File: config.mk
export PLATFORM = asap7
export DESIGN_NAME = imem_loader
export DESIGN_NICKNAME = d
export VERILOG_FILES = /design/src/rtl/imem_loader_pkg.sv /design/src/rtl/byte_packer.sv /design/src/rtl/imem_loader.sv
export SDC_FILE = /design/constraint.sdc
export NUM_CORES = 1
export LEC_CHECK = 0
export BUFFER_PORTS_ARGS = -buffer_cell BUFx2_ASAP7_75t_R
export CORE_UTILIZATION = 55
export CORNER = TC
export CTS_BUF_LIST = BUFx4_ASAP7_75t_R
export DETAILED_ROUTE_END_ITERATION = 16
export PLACE_DENSITY = 0.87
export SETUP_SLACK_MARGIN = 15.0
export SYNTH_ARGS = -nofsm -noshare
export SYNTH_HDL_FRONTEND = slang
export SYNTH_SLANG_ARGS = --single-unit
File: constraint.sdc
# times in ps, capacitances in fF
create_clock -name clk -period 340 [get_ports clk]
set_clock_uncertainty 15 [all_clocks]
set_input_delay 0 -clock clk [delete_from_list [all_inputs] [get_ports clk]]
set_output_delay 0 -clock clk [all_outputs]
set_load 5 [all_outputs]
File: src/rtl/imem_loader_pkg.sv
// Shared types and constants for the instruction-memory boot loader.
// States, header length and bytes-per-word used by imem_loader and byte_packer.
package imem_loader_pkg;

  typedef enum logic [2:0] {
    ST_HDR0,
    ST_HDR1,
    ST_DATA,
    ST_CSUM,
    ST_DONE,
    ST_ERR
  } loader_state_t;

  localparam int HDR_BYTES      = 2;
  localparam int BYTES_PER_WORD = 4;

endpackage

File: src/rtl/byte_packer.sv
// Byte-to-word packer: little-endian shift register with a 2-bit byte counter.
// Latency: word_vld pulses one cycle after the 4th byte; no backpressure, every byte_vld is taken.
// Backpressure: none; the caller gates byte_vld with its own handshake.
module byte_packer
  import imem_loader_pkg::*;
#(
  parameter int DATA_WIDTH = 32
) (
  input  logic                  clk,
  input  logic                  reset,
  input  logic                  clear,
  input  logic                  byte_vld,
  input  logic [7:0]            byte_dat,
  output logic                  last_byte,
  output logic                  word_vld,
  output logic [DATA_WIDTH-1:0] word_dat
);

  logic [1:0]            byte_cnt;
  logic [DATA_WIDTH-1:0] shreg;
  logic [DATA_WIDTH-1:0] shifted;

  // New bytes enter at the top so the first byte ends up in bits [7:0].
  assign shifted   = {byte_dat, shreg[DATA_WIDTH-1:8]};
  assign last_byte = (byte_cnt == 2'(BYTES_PER_WORD - 1));

  always_ff @(posedge clk) begin
    if (reset || clear) begin
      byte_cnt <= 2'd0;
      shreg    <= '0;
      word_vld <= 1'b0;
      word_dat <= '0;
    end else begin
      word_vld <= 1'b0;
      if (byte_vld) begin
        shreg    <= shifted;
        byte_cnt <= byte_cnt + 2'd1;
        if (last_byte) begin
          word_vld <= 1'b1;
          word_dat <= shifted;
        end
      end
    end
  end

endmodule

File: src/rtl/imem_loader.sv
// Boot loader: byte stream (N header + 4*N payload bytes) -> imem writes; holds the core until done.
// Latency: each write one cycle after its 4th byte; in_ready low only in DONE/ERR. Optional IMEM_LOADER_CHECKSUM_EN adds a trailing sum byte.
module imem_loader
  import imem_loader_pkg::*;
#(
  parameter int DEPTH      = 256,
  parameter int ADDR_WIDTH = 18,
  parameter int DATA_WIDTH = 32
) (
  input  logic                  clk,
  input  logic                  reset,
  input  logic [7:0]            in_data,
  input  logic                  in_valid,
  output logic                  in_ready,
  input  logic                  restart,
  output logic                  mem_we,
  output logic [ADDR_WIDTH-1:0] mem_addr,
  output logic [DATA_WIDTH-1:0] mem_wdata,
  output logic                  core_hold,
  output logic                  load_done,
  output logic                  load_err
);

`ifdef IMEM_LOADER_CHECKSUM_EN
  localparam loader_state_t END_STATE = ST_CSUM;
  logic [7:0] csum;
`else
  localparam loader_state_t END_STATE = ST_DONE;
`endif

  loader_state_t state, next_state;
  logic          accept;
  logic          clear;
  logic          last_byte;
  logic          word_last;
  logic [7:0]    hdr_lo;
  logic [15:0]   hdr_n;
  logic [15:0]   n_words;
  logic [15:0]   word_cnt;

  assign accept    = in_valid && in_ready;
  assign clear     = restart && (state == ST_DONE || state == ST_ERR);
  assign hdr_n     = {in_data, hdr_lo};
  assign word_last = last_byte && (word_cnt == n_words - 16'd1);

  byte_packer #(.DATA_WIDTH(DATA_WIDTH)) u_packer (
    .clk       (clk),
    .reset     (reset),
    .clear     (clear),
    .byte_vld  (accept && state == ST_DATA),
    .byte_dat  (in_data),
    .last_byte (last_byte),
    .word_vld  (mem_we),
    .word_dat  (mem_wdata)
  );

  always_comb begin
    next_state = state;
    case (state)
      ST_HDR0: if (accept) next_state = ST_HDR1;
      ST_HDR1: begin
        if (accept) begin
          if (32'(hdr_n) > DEPTH)   next_state = ST_ERR;
          else if (hdr_n == 16'd0)  next_state = END_STATE;
          else                      next_state = ST_DATA;
        end
      end
      ST_DATA: if (accept && word_last) next_state = END_STATE;
`ifdef IMEM_LOADER_CHECKSUM_EN
      ST_CSUM: if (accept) next_state = (in_data == csum) ? ST_DONE : ST_ERR;
`endif
      ST_DONE, ST_ERR: if (restart) next_state = ST_HDR0;
      default: next_state = ST_HDR0;
    endcase
  end

  // Status outputs are registered from next_state so they line up with the state register.
  always_ff @(posedge clk) begin
    if (reset) begin
      state     <= ST_HDR0;
      in_ready  <= 1'b1;
      core_hold <= 1'b1;
      load_done <= 1'b0;
      load_err  <= 1'b0;
      hdr_lo    <= 8'd0;
      n_words   <= 16'd0;
      word_cnt  <= 16'd0;
      mem_addr  <= '0;
`ifdef IMEM_LOADER_CHECKSUM_EN
      csum      <= 8'd0;
`endif
    end else begin
      state     <= next_state;
      in_ready  <= (next_state != ST_DONE) && (next_state != ST_ERR);
      core_hold <= (next_state != ST_DONE);
      load_done <= (next_state == ST_DONE) && (state != ST_DONE);
      load_err  <= (next_state == ST_ERR);
      if (clear) begin
        hdr_lo   <= 8'd0;
        n_words  <= 16'd0;
        word_cnt <= 16'd0;
        mem_addr <= '0;
`ifdef IMEM_LOADER_CHECKSUM_EN
        csum     <= 8'd0;
`endif
      end else if (accept) begin
        case (state)
          ST_HDR0: hdr_lo  <= in_data;
          ST_HDR1: n_words <= hdr_n;
          ST_DATA: begin
`ifdef IMEM_LOADER_CHECKSUM_EN
            csum <= csum + in_data;
`endif
            if (last_byte) begin
              mem_addr <= ADDR_WIDTH'(word_cnt);
              word_cnt <= word_cnt + 16'd1;
            end
          end
          default: ;
        endcase
      end
    end
  end

endmodule

==> results of run 1 <==
## worst max-delay path by stage
stage | startpoint | to | depth (start not counted)
2_1_floorplan | state[0] | word_cnt[14] | 7
3_3_place_gp | u_packer.byte_cnt[1] | word_cnt[14] | 7
3_5_place_dp | u_packer.byte_cnt[1] | word_cnt[14] | 7
4_1_cts | n_words[3] | core_hold | 7
5_1_grt | n_words[3] | core_hold | 7
6_report | n_words[3] | core_hold | 7
## stage by stage
stage | cells | hold WS (ps) | power [mW]
6_report | 832 | 5.69 | 0.835
5_1_grt | 832 | 0.868 | 0.856
4_1_cts | 830 | 0.221 | 0.835
3_5_place_dp | 752 | 10.2 | 0.578
3_3_place_gp | 752 | 9.25 | 0.575
2_1_floorplan | 592 | -17.6 | 0.554
## layout by cell type (no fill, tap or decap), drive strengths merged
cell / count
OR5: 5
INV: 100
XNOR2: 20
NOR3: 1
OR2: 11
OR3: 10
TIELO: 2
AND5: 5
OAI21: 4
AND4: 9
NOR2: 6
XOR2: 10
AOI21: 4
AOI211: 1
NAND2: 117
DFFHQN: 122
OR4: 8
AO21: 1
BUF: 179
OA21: 3
AO32: 1
OA211: 97
AND2: 10
AND3: 20
## cells by family after synthesis
kind of cell | Yosys count | share of synthesized area
XOR/XNOR | 30 | 0.0615
AO/OA/AOI/OAI | 111 | 0.165
buffers and inverters | 125 | 0.0840
other | 1 | 0.000559
AND/OR/NAND/NOR | 202 | 0.234
flip-flops | 122 | 0.455
## state kept, by name, indices dropped and copies added (netlist names)
register / count
load_done: 1
u_packer.word_vld: 1
u_packer.word_dat: 32
hdr_lo: 8
core_hold: 1
word_cnt: 16
n_words: 16
state: 3
load_err: 1
in_ready: 1
u_packer.shreg: 24
u_packer.byte_cnt: 2
mem_addr: 16
## cell type report
cell class,count,area (sq um)
clock buffers,19,1.94
well taps,86,2.51
repair buffers,160,12.7
inverters,87,3.81
tie cells,2,0.0875
clock inverters,13,0.787
multi-input cells,343,36.4
flip-flops and latches,122,35.6
fillers,643,44.2
## repair_timing
action / 4_1_cts / 5_1_grt
gates resized for setup: 3 / 3
hold endpoints to repair: 51 / 7
hold buffers: 43 / 2
setup buffers: 3 / 0
endpoints found under the setup margin: 17 / 19
pin swaps: 10 / 6
## power groups by stage
stage	Combinational, mW	Clock [mW]	Sequential (mW)
global placement	0.115	0	0.460
global route	0.135	0.278	0.443
finish	0.130	0.262	0.443
CTS	0.128	0.264	0.443
floorplan	0.0931	0	0.461
detailed placement	0.118	0	0.460
## routing by layer
layer / vias up / share of wire / track usage
M1: 2246 / - / -
M3: 297 / 0.49 / 0.182
M4: 57 / 0.084 / 0.0300
M6: 0 / 0 / 0
M7: - / 0 / 0
M2: 2902 / 0.39 / 0.209
M5: 0 / 0.032 / 0.0347
## critical path, delay by kind of cell, from the launching register on
family / cells / cell delay (ps)
compound gates: 1 / 36
flops: 1 / 69
xor+xnor: 1 / 36
simple gates: 5 / 212
==> results.md, run 1 <==
* Effective utilization at floorplan at 0.567
* Class of the tightest hold or removal check: input pin to flop
* Min-delay src: in_data[6]
* Reg2reg setup slack at -37 ps
* Unrepaired setup endpoints after global routing: yes
* M3 wire len at 709 microns
* Area growth, synth to finish at 19.8%
* Hold depth at 5
* DR pass1 iterations at 4
* Failing checks: negative setup slack
* Clock share of power at 0.314
* Worst Hold End: u_packer.word_dat[30]
* Max VDD drop at 3.56 mV
* Die X at 13.9 microns
* DR DRC count at 0
* Nets at 745
* Bufs on Longest Clock Path at 2
* Layout Utilization at 0.680
* Crit. End Element: flop
* Largest net degree at the start of global routing at 116
* Critical Path Max Stage Delay at 69 ps
* Global Route Usage Sum at 0.0931
* CTS buffer count at 17
* Post-synthesis sequential area ratio at 0.455
* Number of setup violations in the final report at 11
* Req. time, crit path at 392 ps
* Wl on M2 at 563 microns
* Setup TNS at -251 ps
* Worst rel slew slack at 0.492
* CTS H-tree depth at 4
* Synth Register Bits at 122
* Reg clk slew, reported paths at 22 ps
* Clock sinks at 122
* Final slew viol count at 0
* Crit path DAT at 430 ps
* Die Area at 194 sq um
* Via density at 6.61
* Post-DRT Antenna Nets at 0
* N_diodes at 0
* M4 wire length at 121 microns
* Yosys synthesis warning count at 1
* Post-synth top area share at 0.455
* Critical path class: flop to flop
* Finished layout cell area at 93.8 sq um
* Remaining global-route overflow at 0
* Placed Area at 87.2 sq um
* Minimum clock period at 377 ps
* Number of hold violations in the final report at 0
* Critical Path Source Type: flop
* Yosys cell types at 25
* Core area at 138 sq um
* Vias in the first global route at 5096
* Synth area leaders: DFFHQNx1 (45%), OA211x2 (14%), NAND2x1 (13%)
* Share of layout cells above drive strength 1 at 0.464
* Crit Reg-Reg Endpoint: core_hold
* Reg2reg path depth at 7
* Syn Inst Count at 591
* FFs w/ async S/R, synth at 0
* Worst-path cell chain: AND5x2 -> AND4x1 -> XNOR2x2 -> OR5x1 -> OR5x1 -> OA21x2 -> OR3x1
* TritonCTS clock tree: built
* Routed WL per cell at 1.73 microns
* Max-cap check violation count at 0
* Syn Area/Cell at 0.132 sq um
* PD cells at 8910 nW/um^2
* NetSw at 0.218 mW
* Cell accounting for the most synthesized area: DFFHQNx1
* Synth Cell Area at 78.2 sq um
* Vias at 5502
* P_leak at 94.8 nW
* Worst-skew pair later-pin latency at 73 ps
* Ports at 67
* Main synth FF type: DFFHQNx1
* Internal power at 0.617 mW
* Critical path's most frequent cell: OR5x1
* Slowest-stage cell, CP: DFFHQNx1
* Final period util at 1.11
* Critical path peak fanout at 7
* Final worst-path setup slack at -37.3 ps
* Fmax at 2.65 GHz
* GPL Wtd Cong at 0.577
* Routed WL at 1440 microns
* Tightest Pin Transition at 163 ps
* Global-route wire length before repair at 2350 microns
* Cell with the most instances after synthesis: DFFHQNx1
* Reg power frac at 0.530
* Net Sw Frac at 0.261
* Root Driver: BUFx4
* IO buf count at 64
* Logic pwr share at 0.156
* DRT iter0 DRCs at 190
* HPWL Detailed at 951 microns
* Top post-synthesis cells by count: DFFHQNx1 (122), NAND2x1 (117), OA211x2 (97)
* Die Y at 13.9 microns
* R2R Path Start: n_words[3]
* Cell Rows at 43
* Pre-CTS WS at -31.0 ps
* Status: finished, violations left
(Power assumes the default switching activity.)
==> run 2: changes to the inputs <==
==> constraint.sdc (replaced) <==
# times in ps, capacitances in fF
create_clock -name clk -period 340 [get_ports clk]
set_clock_uncertainty 15 [all_clocks]
set_input_delay 0 -clock clk [delete_from_list [all_inputs] [get_ports clk]]
set_output_delay 0 -clock clk [all_outputs]
set_load 2 [all_outputs]
==> run 2 against run 1 <==
The flow still finishes with violations (negative setup slack). Sequential power hardly changed. Total power is 0.25% lower. Register-to-register slack better by 3 ps. Core utilization stayed put. Combinational power hardly changed. Final cell count is 0.12% higher. Sequential cell count stayed put. First-iteration DRC count is 5.8% lower. Die area stayed put. Largest cell class unchanged. Wire length is 4.2% lower.
==> results.md, run 2 (same netlist as run 1, synthesis figures left out) <==
* Status: finished, violations left
* Failing checks: negative setup slack
* Die Y at 13.9 microns (unchanged)
* Class of the tightest hold or removal check: input pin to flop
* Reg2reg setup slack at -34 ps (+3 ps)
* CP top delay family: simple AND/OR/NAND/NOR gates
* Layout Utilization at 0.680 (unchanged)
* DR pass1 iterations at 4 (unchanged)
* Final worst-path setup slack at -34.0 ps (+3.29 ps)
* Final period util at 1.10 (-0.00969)
* Bufs on Longest Clock Path at 2 (unchanged)
* Biggest register: u_packer.word_dat
* CTS buffer count at 17 (unchanged)
* DR DRC count at 0 (unchanged)
* Most frequent cells in the layout: DFFHQNx1 (122), NAND2x1 (117), BUFx2 (111)
* Setup TNS at -256 ps (-4.80 ps)
* Vias at 5445 (-1.0%)
* Nets at 747 (+0.27%)
* GPL Wtd Cong at 0.564 (-2.3%)
* Die Area at 194 sq um (unchanged)
* N_diodes at 0 (unchanged)
* Reg clk slew, reported paths at 19 ps (-3 ps)
* Critical Path Source Type: flop
* Worst rel slew slack at 0.581 (+0.0889)
* Core area at 138 sq um (unchanged)
* Req. time, crit path at 384 ps (-9 ps)
* Number of hold violations in the final report at 0 (unchanged)
* Post-DRT Antenna Nets at 0 (unchanged)
* CTS H-tree depth at 4 (unchanged)
* Routed WL per cell at 1.66 microns (-4.3%)
* Fmax at 2.67 GHz (+0.88%)
* Area growth, synth to finish at 19.8% (unchanged)
* Vias in the first global route at 5078 (-0.35%)
* Critical path class: flop to flop
* Critical path peak fanout at 6 (-1)
* HPWL Detailed at 972 microns (+2.1%)
* Largest net degree at the start of global routing at 74 (-36%)
* Root Driver: BUFx4
* Critical Path Max Stage Delay at 55 ps (-14 ps)
* Minimum clock period at 374 ps (-3.29 ps)
* Share of layout cells above drive strength 1 at 0.463 (-0.000621)
* Worst-skew pair later-pin latency at 74 ps (about the same)
* Bufs and invs on worst path at 0 (unchanged)
* DRT iter0 DRCs at 179 (-5.8%)
* Clock sinks at 122 (unchanged)
* Routed WL at 1380 microns (-4.2%)
* Number of setup violations in the final report at 11 (unchanged)
* PD cells at 8880 nW/um^2 (-0.25%)
* Crit. End Element: flop
* Cell Rows at 43 (unchanged)
* Final slew viol count at 0 (unchanged)
* Max-cap check violation count at 0 (unchanged)
* Largest registers: u_packer.word_dat (32), u_packer.shreg (24)
* Crit path DAT at 418 ps (-12 ps)
* Die X at 13.9 microns (unchanged)
* Commonest non-fill, non-tap cell in the layout: DFFHQNx1
* Max VDD drop at 3.10 mV (-13%)
* Effective utilization at floorplan at 0.567 (unchanged)
* Number of flip-flops in the largest register at 32 (unchanged)
* Slowest-stage cell, CP: DFFHQNx1
* Tot Pwr at 0.833 mW (-0.25%)
* Tightest Pin Transition at 134 ps (-28.5 ps)
* Global Route Usage Sum at 0.0895 (-0.00361)
* Unrepaired setup endpoints after global routing: yes
* IO buf count at 64 (unchanged)
* Via density at 6.54 (-1.2%)
* Worst-path cell chain: OR2x2 -> OR5x1 -> OR5x1 -> OR4x1 -> OR3x1 -> XOR2x2 -> AND2x2
* Critical path's most frequent cell: OR5x1
* Finished layout cell area at 93.8 sq um (unchanged)
* TritonCTS clock tree: built
* P_leak at 94.9 nW (about the same)
* Ports at 67 (unchanged)
* Placed Area at 87.2 sq um (unchanged)
* Remaining global-route overflow at 0 (unchanged)
* Global-route wire length before repair at 2290 microns (-2.7%)
run 2: cell types whose count changed in the layout (fill, tap and decap cells not counted):
| cell | previous run | this run |
|---|---|---|
| INVx3 | 2 | 1 |
| BUFx4 | 19 | 20 |
| BUFx6f | 3 | 4 |
| BUFx2 | 109 | 111 |
| BUFx8 | 1 | 0 |
| BUFx3 | 47 | 46 |
| AND5x1 | 3 | 4 |
| BUFx4f | 0 | 1 |
| INVx2 | 11 | 8 |
| AND5x2 | 2 | 1 |
| INVx4 | 0 | 2 |
run 2: power breakdown:
group          leakage, nW  total [mW]  switching [mW]  internal (mW)
clock network         3.08       0.263           0.150          0.114
logic                 65.0       0.127          0.0546         0.0727
registers             26.8       0.442         0.00736          0.435
total                 94.9       0.833           0.212          0.621
run 2: repair_timing:
action,in CTS,in global routing
endpoints found under the hold margin,53,10
setup buffers,1,2
pin swaps,11,4
hold buffers,43,4
resized for setup,2,3
endpoints found under the setup margin,20,22
run 2: final timing paths:
| check | from | endpoint | cells past startpoint |
|---|---|---|---|
| min | restart | u_packer.byte_cnt[1] | 5 |
| min reg2reg | mem_addr[0] | mem_addr[0] | 2 |
| max | u_packer.byte_cnt[0] | word_cnt[14] | 7 |
| max reg2reg | u_packer.byte_cnt[0] | word_cnt[14] | 7 |
run 2: metrics by stage:
step	hold slack, ps	setup WS, ps	instances
after floorplan	-17.6	-47.4	592
after global placement	9.35	-26.0	752
after detailed placement	11.2	-31.5	752
after CTS	0.788	-29.1	827
after global routing	1.58	-37.9	833
final	2.90	-34.0	833
run 2: final cells by class:
class / count / area, sq um
Tie cell: 2 / 0.0875
Timing Repair Buffer: 162 / 12.8
Tap cell: 86 / 2.51
Multi-Input combinational cell: 343 / 36.2
Fill cell: 672 / 44.2
Clock buffer: 20 / 2.04
Clock inverter: 11 / 0.714
Inverter: 87 / 3.81
Sequential cell: 122 / 35.6
run 2: layer usage:
metal	track usage	up-vias	wire [microns]
M1	-	2249	-
M7	0	-	0
M2	0.202	2910	548
M6	0	0	0
M3	0.177	237	690
M4	0.0291	49	102
M5	0.0293	0	38
run 2: tightest hold or removal path, stage by stage:
cell	delay, ps
BUFx2	13
BUFx2	18
AOI21x1	12
BUFx3	32
AND3x1	27
